### src/rtl/fib_pkg.sv
// Shared types and default sizing for the Fibonacci BCD display path.
package fib_pkg;

  localparam int unsigned FIB_WIDTH  = 16;
  localparam int unsigned FIB_DIGITS = 5;

  typedef enum logic [1:0] {
    IDLE   = 2'd0,
    SHIFT  = 2'd1,
    FINISH = 2'd2
  } fib_state_e;

endpackage

### src/rtl/bcd_add3.sv
// Double-dabble digit correction: adds 3 to a BCD digit of 5 or more so the next
// left shift carries into the digit above instead of producing a value above 9.
module bcd_add3 (
  input  logic [3:0] i_digit,
  output logic [3:0] o_digit
);

  assign o_digit = (i_digit >= 4'd5) ? (i_digit + 4'd3) : i_digit;

endmodule

### src/rtl/fib_bcd_converter.sv
// Serial binary-to-BCD converter (double dabble), one bit per cycle.
// Define LEADING_ZERO_BLANK_EN to generate per-digit leading-zero blank flags.
module fib_bcd_converter
  import fib_pkg::*;
#(
  parameter int unsigned WIDTH  = FIB_WIDTH,
  parameter int unsigned DIGITS = FIB_DIGITS
) (
  input  logic                  clk,
  input  logic                  usr_reset,
  input  logic                  start,
  input  logic [WIDTH-1:0]      bin_in,
  output logic                  busy,
  output logic                  done,
  output logic [4*DIGITS-1:0]   bcd,
  output logic [DIGITS-1:0]     blank
);

  localparam int unsigned CNT_W = $clog2(WIDTH + 1);

  fib_state_e          r_state;
  logic [WIDTH-1:0]    r_shift;
  logic [4*DIGITS-1:0] r_scratch;
  logic [4*DIGITS-1:0] r_bcd;
  logic [4*DIGITS-1:0] w_corr;
  logic [CNT_W-1:0]    r_cnt;
  logic                r_busy;
  logic                r_done;

  for (genvar g = 0; g < DIGITS; g++) begin : g_add3
    bcd_add3 u_add3 (
      .i_digit(r_scratch[4*g +: 4]),
      .o_digit(w_corr[4*g +: 4])
    );
  end

`ifdef LEADING_ZERO_BLANK_EN
  logic [DIGITS-1:0] r_blank;
  logic [DIGITS-1:0] w_blank;
  logic              w_hi_zero;

  // Digit 0 is never blanked so a zero result still shows "0".
  always_comb begin
    w_blank   = '0;
    w_hi_zero = 1'b1;
    for (int i = DIGITS - 1; i >= 1; i--) begin
      w_hi_zero  = w_hi_zero & (r_scratch[4*i +: 4] == 4'd0);
      w_blank[i] = w_hi_zero;
    end
  end

  assign blank = r_blank;
`else
  assign blank = '0;
`endif

  always_ff @(posedge clk) begin
    r_done <= 1'b0;
    if (!usr_reset) begin
      r_state   <= IDLE;
      r_shift   <= '0;
      r_scratch <= '0;
      r_bcd     <= '0;
      r_cnt     <= '0;
      r_busy    <= 1'b0;
`ifdef LEADING_ZERO_BLANK_EN
      r_blank   <= '0;
`endif
    end else begin
      unique case (r_state)
        IDLE: begin
          if (start) begin
            r_shift   <= bin_in;
            r_scratch <= '0;
            r_cnt     <= CNT_W'(WIDTH);
            r_busy    <= 1'b1;
            r_state   <= SHIFT;
          end
        end
        SHIFT: begin
          // Correct then shift; the shift truncates to the register width.
          {r_scratch, r_shift} <= {w_corr, r_shift} << 1;
          r_cnt <= r_cnt - CNT_W'(1);
          if (r_cnt == CNT_W'(1)) begin
            r_state <= FINISH;
          end
        end
        FINISH: begin
          r_bcd   <= r_scratch;
`ifdef LEADING_ZERO_BLANK_EN
          r_blank <= w_blank;
`endif
          r_done  <= 1'b1;
          r_busy  <= 1'b0;
          r_state <= IDLE;
        end
        default: begin
          r_busy  <= 1'b0;
          r_state <= IDLE;
        end
      endcase
    end
  end

  assign busy = r_busy;
  assign done = r_done;
  assign bcd  = r_bcd;

endmodule

### config.mk
export PLATFORM = asap7
export DESIGN_NAME = fib_bcd_converter
export DESIGN_NICKNAME = d
export VERILOG_FILES = /design/src/rtl/fib_pkg.sv /design/src/rtl/bcd_add3.sv /design/src/rtl/fib_bcd_converter.sv
export SDC_FILE = /design/constraint.sdc
export NUM_CORES = 1
export LEC_CHECK = 0
export ABC_AREA = 1
export BUFFER_PORTS_ARGS = -buffer_cell BUFx2_ASAP7_75t_R
export CORE_MARGIN = 2
export CORE_UTILIZATION = 50
export CORNER = BC
export CTS_CLUSTER_DIAMETER = 50
export DETAILED_ROUTE_END_ITERATION = 8
export PLACE_DENSITY = 0.8
export SYNTH_ARGS = -nofsm -noshare
export SYNTH_HDL_FRONTEND = slang
export SYNTH_HIERARCHICAL = 1
export SYNTH_MINIMUM_KEEP_SIZE = 0
export SYNTH_SLANG_ARGS = --single-unit
### constraint.sdc
# times in ps, capacitances in fF
create_clock -name clk -period 360 [get_ports clk]
set_input_delay 0 -clock clk [delete_from_list [all_inputs] [get_ports clk]]
set_output_delay 0 -clock clk [all_outputs]
set_load 2 [all_outputs]
==> results.sh, run 1 <==
export IMPL_outcome="finished clean"
export IMPL_crit_type="register to register"
export IMPL_clk_latency_ps=45
export IMPL_m4WireLength_um=84
export IMPL_synthToLayoutAreaGrowth_pct=12.0
export IMPL_final_nets=490
export IMPL_root_buffer="BUFx2"
export IMPL_hold_viol=0
export IMPL_dr_wl_m3_um=385
export IMPL_fillCellCount=484
export IMPL_synthCells=405
export IMPL_cts_htree_levels=3
export IMPL_dr_max_layer_used="M5"
export IMPL_max_stage_delay_ps=78
export IMPL_placed_area_sq_um=52.1
export IMPL_core_area_sq_um=97.1
export IMPL_drc_errors=0
export IMPL_fin_crit_ps=227
export IMPL_rsz0062_at_grt="no"
export IMPL_cts_setup_buffers=0
export IMPL_hold_ws_ps=0.793
export IMPL_slew_violations=0
export IMPL_gr_usage_all_layers_pct=5.23
export IMPL_place_hpwl_um=577
export IMPL_fin_area_sq_um=56.7
export IMPL_final_antenna_net_count=0
export IMPL_syn_area_sq_um=50.6
export IMPL_drive_above_1_share_pct=30.1
export IMPL_slew_limit_headroom_pct=42.4
export IMPL_initial_core_util_pct=52.1
export IMPL_clockBufferDepth=2
export IMPL_ir_worst_vdd_mv=3.30
export IMPL_die_h_um=14.1
export IMPL_vias=3374
export IMPL_cp_max_fo=38
export IMPL_io_pins=46
export IMPL_io_buffer_count=40
export IMPL_synth_avg_cell_area_sq_um=0.125
export IMPL_endpoint_kind="register"
export IMPL_clock_sinks=65
export IMPL_dr_first_iter_drc_count=134
export IMPL_gp_congestion=0.533
export IMPL_grt_overflow_total=0
export IMPL_clk_pin_slew_ps=24
export IMPL_cts_tree="done"
export IMPL_wl_m2_um=325
export IMPL_wl_per_cell_um=1.51
export IMPL_fin_crit_sh_pct=63.1
export IMPL_worstMarginPinSlew_ps=184
export IMPL_hp_class="input pin to register"
export IMPL_fin_util_pct=58.4
export IMPL_maxCapViolations=0
export IMPL_dieArea_sq_um=198
export IMPL_diodes=0
export IMPL_cts_buffers=9
export IMPL_grt_pass1_wl_um=1390
export IMPL_drt_pre_antenna_iters=6
export IMPL_worstPathRequired_ps=398
export IMPL_total_power_w=0.000585
export IMPL_p_leak_nw=34.3
export IMPL_critPathArrivalTime_ps=265
export IMPL_critPathLaunchType="register"
export IMPL_die_w_um=14.1
export IMPL_grt_pass1_vias=3181
export IMPL_finClkSkew_ps=3.35
export IMPL_yosysWarnings=37
export IMPL_viasPerCell=6.17
export IMPL_path_cells="INVx4 > OAI21x1 > AND3x1 > AO21x1 > BUFx2"
export IMPL_p_per_area_mw_per_mm2=10300
export IMPL_finalSetupTns_ps=0
export IMPL_wirelength_um=828
export IMPL_critPathSlowestCell="OAI21x1"
export IMPL_rows=36
export IMPL_fmax_mhz=4400
export IMPL_setup_viol=0
export IMPL_grt_max_degree=47
## area by class of cell
| type | instances | area [sq um] | area share, % |
|---|---|---|---|
| Multi-Input combinational cell | 237 | 24.6 | 43.4 |
| Sequential cell | 65 | 19.0 | 33.4 |
| Tie cell | 5 | 0.219 | 0.386 |
| Clock buffer | 13 | 1.15 | 2.03 |
| Tap cell | 72 | 2.10 | 3.70 |
| Timing Repair Buffer | 84 | 6.33 | 11.2 |
| Clock inverter | 2 | 0.146 | 0.257 |
| Inverter | 69 | 3.16 | 5.58 |
## sequential cells by signal (all words and copies together) (netlist names)
| signal | flops |
|---|---|
| r_shift | 16 |
| r_scratch | 20 |
| r_cnt | 5 |
| busy | 1 |
| bcd | 20 |
| done | 1 |
| r_state | 2 |
## critical path, delay by kind of cell, from the launching register on
| family | cells | cell delay (ps) |
|---|---|---|
| AND/OR/NAND/NOR | 1 | 36 |
| flip-flops | 1 | 59 |
| AO/OA/AOI/OAI | 2 | 90 |
| buffers and inverters | 2 | 24 |
## routing by layer
metal,vias to the layer above,global-route usage (%)
M5,0,1.87
M1,1434,-
M7,-,0
M4,32,2.32
M6,0,0
M2,1761,11.8
M3,147,9.72
## layout by cell type (no fill, tap or decap)
cell type and count:
AND2x2 13, AND3x1 16, AND4x1 1, AO21x1 44, AO32x1 9, AOI211x1 10
AOI21x1 30, BUFx12 1, BUFx12f 1, BUFx2 93, BUFx3 1, BUFx4f 1
DFFHQNx1 65, INVx1 65, INVx2 1, INVx3 3, INVx4 1, INVx5 1
NAND2x1 32, NAND2x2 1, NAND3x1 2, NOR2x1 34, NOR2x2 5, OA211x2 21
OAI21x1 13, OR3x1 1, OR4x1 1, TIELOx1 5, XOR2x1 4
## final timing paths
check	from	to	slack, ps	cells after the start
max reg2reg	r_state[0]$_SDFFE_PN0P_	r_shift[0]$_SDFFE_PN0P_	133	5
min reg2reg	r_shift[15]$_SDFFE_PN0P_	r_scratch[0]$_SDFFE_PN0P_	44	2
min	bin_in[6]	r_shift[6]$_SDFFE_PN0P_	0.8	6
max	r_state[0]$_SDFFE_PN0P_	r_shift[0]$_SDFFE_PN0P_	133	5
## power by group
part / total, W / switching [W] / internal [W] / leakage [nW]
sequential: 0.000303 / 0.0000106 / 0.000293 / 10.6
combinational: 0.000118 / 0.0000670 / 0.0000507 / 22.8
clock: 0.000164 / 0.0000954 / 0.0000683 / 0.892
total: 0.000585 / 0.000173 / 0.000412 / 34.3
## stage by stage
stage	setup WS (ps)	cells
4_1_cts	140	546
6_report	133	547
2_1_floorplan	210	409
3_3_place_gp	149	489
3_5_place_dp	146	489
5_1_grt	126	547
## what timing repair did
action | 4_1_cts | 5_1_grt
hold buffers | 42 | 0
endpoints found under the hold margin | 20 | 0
gates resized for setup | 0 | 0
No activity file was read; power rests on OpenSTA's default activity.
==> run 2, diff against run 1 <==
==> constraint.sdc (replaced) <==
# times in ps, capacitances in fF
create_clock -name clk -period 210 [get_ports clk]
set_input_delay 0 -clock clk [delete_from_list [all_inputs] [get_ports clk]]
set_output_delay 0 -clock clk [all_outputs]
set_load 2 [all_outputs]
==> run 2 against run 1 <==
  * Sequential share of layout area is 1.4 points lower
  * Critical path depth is 3 higher
  * Clock-buffer cell count is 2 higher
  * Via count is 4.3% higher
  * Non-clock buffer count is 23 higher
  * Utilization is 2.6 points higher
  * Wire length is 4.1% higher
  * Sequential cell count stayed put
  * Highest routed layer unchanged
  * Cell count is 4.4% higher
  * Global-route usage is 0.35 points higher
  * Cell area is 4.5% higher
  * Critical path type unchanged
==> results.sh, run 2 (synthesis gave the netlist of run 1 again) <==
export IMPL_mostFrequentLayoutCells="111 x BUFx2, 65 x INVx1, 65 x DFFHQNx1, 44 x AO21x1, 34 x NOR2x1"
export IMPL_hold_viol=0
export IMPL_viasPerCell=6.16
export IMPL_initial_core_util_pct=52.1
export IMPL_place_hpwl_um=576
export IMPL_p_clk_share_pct=37.2
export IMPL_power_switching_share_pct=26.9
export IMPL_hp_class="input pin to register"
export IMPL_diodes=0
export IMPL_timing_rr_end="r_shift[3]$_SDFFE_PN0P_"
export IMPL_synthToLayoutAreaGrowth_pct=17.0
export IMPL_gp_congestion=0.542
export IMPL_p_leak_nw=36.3
export IMPL_clk_pin_slew_ps=27
export IMPL_cts_setup_buffers=0
export IMPL_clockBufferDepth=2
export IMPL_fin_crit_sh_pct=94.9
export IMPL_fin_area_sq_um=59.2
export IMPL_final_antenna_net_count=0
export IMPL_outcome="finished clean"
export IMPL_rr_worst_depth=8
export IMPL_critPathLaunchType="register"
export IMPL_power_frac_seq_pct=44.1
export IMPL_grt_overflow_total=0
export IMPL_placed_area_sq_um=52.5
export IMPL_clk_latency_ps=47
export IMPL_p_per_area_mw_per_mm2=20000
export IMPL_critPathArrivalTime_ps=238
export IMPL_maxCapViolations=0
export IMPL_die_w_um=14.1
export IMPL_io_pins=46
export IMPL_core_area_sq_um=97.1
export IMPL_endpoint_kind="register"
export IMPL_r2r_setup_slack_ps=11
export IMPL_place_inst=493
export IMPL_hold_end="r_cnt[4]$_SDFFE_PN0P_"
export IMPL_netSwitchingPower_w=0.000317
export IMPL_vias=3519
export IMPL_grt_max_degree=46
export IMPL_rsz0062_at_grt="no"
export IMPL_hold_ws_ps=2.38
export IMPL_hp_start="start"
export IMPL_dr_first_iter_drc_count=121
export IMPL_slew_limit_headroom_pct=75.3
export IMPL_fillCellCount=495
export IMPL_final_common_cell="BUFx2"
export IMPL_finClkSkew_ps=4.26
export IMPL_pwr_share_comb_pct=18.7
export IMPL_dieArea_sq_um=198
export IMPL_cp_max_fo=41
export IMPL_cts_tree="done"
export IMPL_worstPathRequired_ps=249
export IMPL_fin_util_pct=61.0
export IMPL_drc_errors=0
export IMPL_multi_input_area_sq_um=24.6
export IMPL_wl_per_cell_um=1.51
export IMPL_cts_buffers=9
export IMPL_holdPathStages=5
export IMPL_worstMarginPinSlew_ps=79.1
export IMPL_fin_crit_ps=199
export IMPL_io_buffer_count=40
export IMPL_ir_worst_vdd_mv=7.22
export IMPL_root_buffer="BUFx2"
export IMPL_final_seq_area_sq_um=19.0
export IMPL_gr_usage_all_layers_pct=5.58
export IMPL_final_cells=571
export IMPL_cts_htree_levels=3
export IMPL_setup_viol=0
export IMPL_fmax_mhz=5020
export IMPL_slew_violations=0
export IMPL_rows=36
export IMPL_drive_above_1_share_pct=33.5
export IMPL_die_h_um=14.1
export IMPL_grt_pass1_vias=3359
export IMPL_clock_sinks=65
export IMPL_drt_pre_antenna_iters=3
export IMPL_finalSetupTns_ps=0
export IMPL_p_int_w=0.000864
export IMPL_final_nets=513
export IMPL_crit_type="register to register"
export IMPL_cts_resized=0
export IMPL_wirelength_um=862
export IMPL_regToRegStartpoint="r_state[0]$_SDFFE_PN0P_"
export IMPL_grt_pass1_wl_um=1480
-- run 2: changes by cell type in the layout (fill, tap and decap cells not counted), sizes merged --
cell / delta
BUF: +25
INV: -1
-- run 2: critical path: stages (launching register included) --
cell	delay [ps]
DFFHQNx1	58
INVx4	14
NAND2x2	13
INVx5	26
NOR2x1	12
BUFx2	16
AO21x1	17
AOI21x1	9
BUFx2	15
-- run 2: area by class of cell --
class	instances	share of cell area, %
inverter	69	5.34
clock inverter	1	0.123
tie	5	0.369
multi-input combinational	237	41.6
clock buffer	15	3.62
tap	72	3.55
sequential	65	32.0
timing repair buffer	107	13.4
-- run 2: worst max-delay path by stage --
stage | slack, ps | to | from
after floorplan | 60 | r_shift[10]$_SDFFE_PN0P_ | r_state[0]$_SDFFE_PN0P_
after global placement | 40 | r_cnt[3]$_SDFFE_PN0P_ | r_state[1]$_SDFFE_PN0P_
after detailed placement | 37 | r_cnt[3]$_SDFFE_PN0P_ | r_state[1]$_SDFFE_PN0P_
after CTS | 17 | r_shift[3]$_SDFFE_PN0P_ | r_state[0]$_SDFFE_PN0P_
after global routing | 5 | r_shift[15]$_SDFFE_PN0P_ | r_state[0]$_SDFFE_PN0P_
final | 11 | r_shift[3]$_SDFFE_PN0P_ | r_state[0]$_SDFFE_PN0P_
-- run 2: metal layers --
| metal | wire, um | track usage [%] | share of wire [%] | up-vias |
|---|---|---|---|---|
| M1 | - | - | - | 1481 |
| M2 | 326 | 12.0 | 38 | 1841 |
| M3 | 426 | 11.1 | 49 | 165 |
| M4 | 81 | 2.48 | 9.4 | 32 |
| M5 | 27 | 1.60 | 3.1 | 0 |
| M6 | 0 | 0 | 0 | 0 |
| M7 | 0 | 0 | 0 | - |
-- run 2: per-stage QoR --
stage	total power, W	setup WS (ps)
floorplan	0.000718	60.2
global placement	0.000717	40.0
detailed placement	0.000720	36.9
CTS	0.00118	17.1
global route	0.00121	5.23
finish	0.00118	10.6
-- run 2: power groups by stage --
stage / registers (W) / logic [W] / clock network, W
3_3_place_gp: 0.000539 / 0.000179 / 0
6_report: 0.000521 / 0.000221 / 0.000440
5_1_grt: 0.000522 / 0.000233 / 0.000457
3_5_place_dp: 0.000539 / 0.000181 / 0
2_1_floorplan: 0.000537 / 0.000181 / 0
4_1_cts: 0.000521 / 0.000219 / 0.000440
-- run 2: what timing repair did --
item / in CTS / in global routing
endpoints found under the setup margin: 0 / 0
hold endpoints to repair: 31 / 0
hold buffers: 62 / 0
==> run 3, diff against run 2 <==
--- a/config.mk
+++ b/config.mk
@@ -13,6 +13,7 @@
 export CTS_CLUSTER_DIAMETER = 50
 export DETAILED_ROUTE_END_ITERATION = 8
 export PLACE_DENSITY = 0.8
+export SETUP_SLACK_MARGIN = 15.0
 export SYNTH_ARGS = -nofsm -noshare
 export SYNTH_HDL_FRONTEND = slang
 export SYNTH_HIERARCHICAL = 1
==> run 3 against run 2 <==
  * Power hardly changed
  * Clock-buffer cell count stayed put
  * Non-clock buffer count is 1 lower
  * Hold slack better by 0.47 ps
  * Utilization hardly changed
  * Largest power group unchanged
  * Setup slack better by 9.3 ps
  * Clock power hardly changed
  * Critical path type unchanged
  * Wire length is 0.81% lower
==> results.sh, run 3 (synthesis gave the netlist of run 1 again) <==
export IMPL_maxCapViolations=0
export IMPL_worstPathRequired_ps=248
export IMPL_rows=36
export IMPL_critPathArrivalTime_ps=229
export IMPL_finalSetupTns_ps=0
export IMPL_place_ws_ps=36.9
export IMPL_grt_pass1_wl_um=1480
export IMPL_viasPerCell=6.15
export IMPL_rr_worst_depth=6
export IMPL_synthToLayoutAreaGrowth_pct=17.0
export IMPL_drt_pre_antenna_iters=3
export IMPL_io_pins=46
export IMPL_clk_latency_ps=47
export IMPL_dieArea_sq_um=198
export IMPL_regToRegStartpoint="r_state[1]$_SDFFE_PN0P_"
export IMPL_max_stage_delay_ps=61
export IMPL_fmax_mhz=5260
export IMPL_hold_end="r_cnt[4]$_SDFFE_PN0P_"
export IMPL_critPathLaunchType="register"
export IMPL_core_area_sq_um=97.1
export IMPL_cts_htree_levels=3
export IMPL_fillCellCount=493
export IMPL_critPathSlowestCell="DFFHQNx1"
export IMPL_wirelength_um=855
export IMPL_outcome="finished clean"
export IMPL_drive_above_1_share_pct=33.5
export IMPL_vias=3503
export IMPL_gr_usage_all_layers_pct=5.56
export IMPL_drc_errors=0
export IMPL_cp_max_fo=41
export IMPL_final_nets=512
export IMPL_clk_pin_slew_ps=24
export IMPL_rsz0062_at_grt="no"
export IMPL_slew_limit_headroom_pct=74.9
export IMPL_die_w_um=14.1
export IMPL_grt_overflow_total=0
export IMPL_cts_tree="done"
export IMPL_worstMarginPinSlew_ps=80.2
export IMPL_fin_crit_ps=190
export IMPL_final_antenna_net_count=0
export IMPL_p_leak_nw=36.3
export IMPL_holdPathStages=5
export IMPL_r2r_setup_slack_ps=20
export IMPL_finClkSkew_ps=4.19
export IMPL_wl_per_cell_um=1.50
export IMPL_p_per_area_mw_per_mm2=20000
export IMPL_path_cells="NAND2x2 > INVx6 > NAND2x1 > OAI21x1 > AOI21x1 > BUFx2"
export IMPL_die_h_um=14.1
export IMPL_dr_first_iter_drc_count=109
export IMPL_clock_sinks=65
export IMPL_initial_core_util_pct=52.1
export IMPL_root_buffer="BUFx2"
export IMPL_cts_buffers=9
export IMPL_mostFrequentLayoutCells="109 x BUFx2, 65 x INVx1, 64 x DFFHQNx1, 44 x AO21x1, 34 x NOR2x1"
export IMPL_diodes=0
export IMPL_gp_congestion=0.542
export IMPL_setup_viol=0
export IMPL_finalWorstSetupSlack_ps=20.0
export IMPL_endpoint_kind="register"
export IMPL_grt_max_degree=46
export IMPL_clockBufferDepth=2
export IMPL_hp_start="start"
export IMPL_io_buffer_count=40
export IMPL_hold_viol=0
export IMPL_grt_pass1_vias=3354
export IMPL_fin_crit_sh_pct=90.5
export IMPL_ir_worst_vdd_mv=7.08
export IMPL_slew_violations=0
export IMPL_timing_rr_end="r_cnt[3]$_SDFFE_PN0P_"
export IMPL_hp_class="input pin to register"
export IMPL_crit_type="register to register"
export IMPL_final_common_cell="BUFx2"
export IMPL_place_hpwl_um=576
==> run 3: cell types whose count changed in the layout (fill, tap and decap cells not counted) <==
cell,change
BUFx2,-2
BUFx3,+1
DFFHQNx1,-1
DFFHQNx2,+1
INVx5,-1
INVx6,+1
==> run 3: cell type report <==
cell class	instances	area (sq um)	area share, %
tap	72	2.10	3.55
inverter	69	3.18	5.37
multi-input combinational	237	24.6	41.6
timing repair buffer	106	7.87	13.3
sequential	65	19.0	32.1
tie	5	0.219	0.370
clock inverter	1	0.0729	0.123
clock buffer	15	2.14	3.62
==> run 3: how the worst max path moves through the flow <==
stage                               end                     from  slack (ps)  cells after the start
2_1_floorplan  r_shift[10]$_SDFFE_PN0P_  r_state[0]$_SDFFE_PN0P_          60                      7
4_1_cts         r_shift[2]$_SDFFE_PN0P_  r_state[0]$_SDFFE_PN0P_          19                      8
6_report          r_cnt[3]$_SDFFE_PN0P_  r_state[1]$_SDFFE_PN0P_          20                      6
5_1_grt         r_shift[2]$_SDFFE_PN0P_  r_state[0]$_SDFFE_PN0P_          13                      8
3_5_place_dp      r_cnt[3]$_SDFFE_PN0P_  r_state[1]$_SDFFE_PN0P_          37                      5
3_3_place_gp      r_cnt[3]$_SDFFE_PN0P_  r_state[1]$_SDFFE_PN0P_          40                      5
==> run 3: timing repair <==
action,in CTS,in global routing
hold buffers,60,0
hold endpoints to repair,31,0
setup buffers,0,1
endpoints found under the setup margin,0,8
resized for setup,0,2
==> run 3: routing by layer <==
metal | wire length (um) | GRT usage (%) | up-vias
M1 | - | - | 1479
M2 | 328 | 12.0 | 1835
M3 | 419 | 11.1 | 157
M4 | 78 | 2.48 | 32
M5 | 28 | 1.60 | 0
M6 | 0 | 0 | 0
M7 | 0 | 0 | -
==> run 3: where the power goes <==
part           internal, W  leakage (nW)  switching [W]
clock             0.000262          1.90       0.000178
sequential        0.000503          10.6      0.0000181
combinational    0.0000995          23.8       0.000121
==> run 3: worst max-delay path: cells and delay by family, from the launching register on <==
family	cells	cell delay, ps
flip-flops	1	61
AND/OR/NAND/NOR	2	56
buffers and inverters	2	39
AO/OA/AOI/OAI	2	22
==> run 3: through the flow <==
step / hold slack [ps] / utilization, % / power [W] / std cells / area, sq um
after floorplan: 3.58 / - / 0.000718 / 409 / 50.8
after global placement: 16.4 / 54.0 / 0.000717 / 493 / 52.5
after detailed placement: 16.2 / 54.0 / 0.000720 / 493 / 52.5
after CTS: 0.0878 / 60.8 / 0.00118 / 569 / 59.0
after global routing: 0.224 / 60.9 / 0.00121 / 570 / 59.2
final: 2.85 / 60.9 / 0.00118 / 570 / 59.2
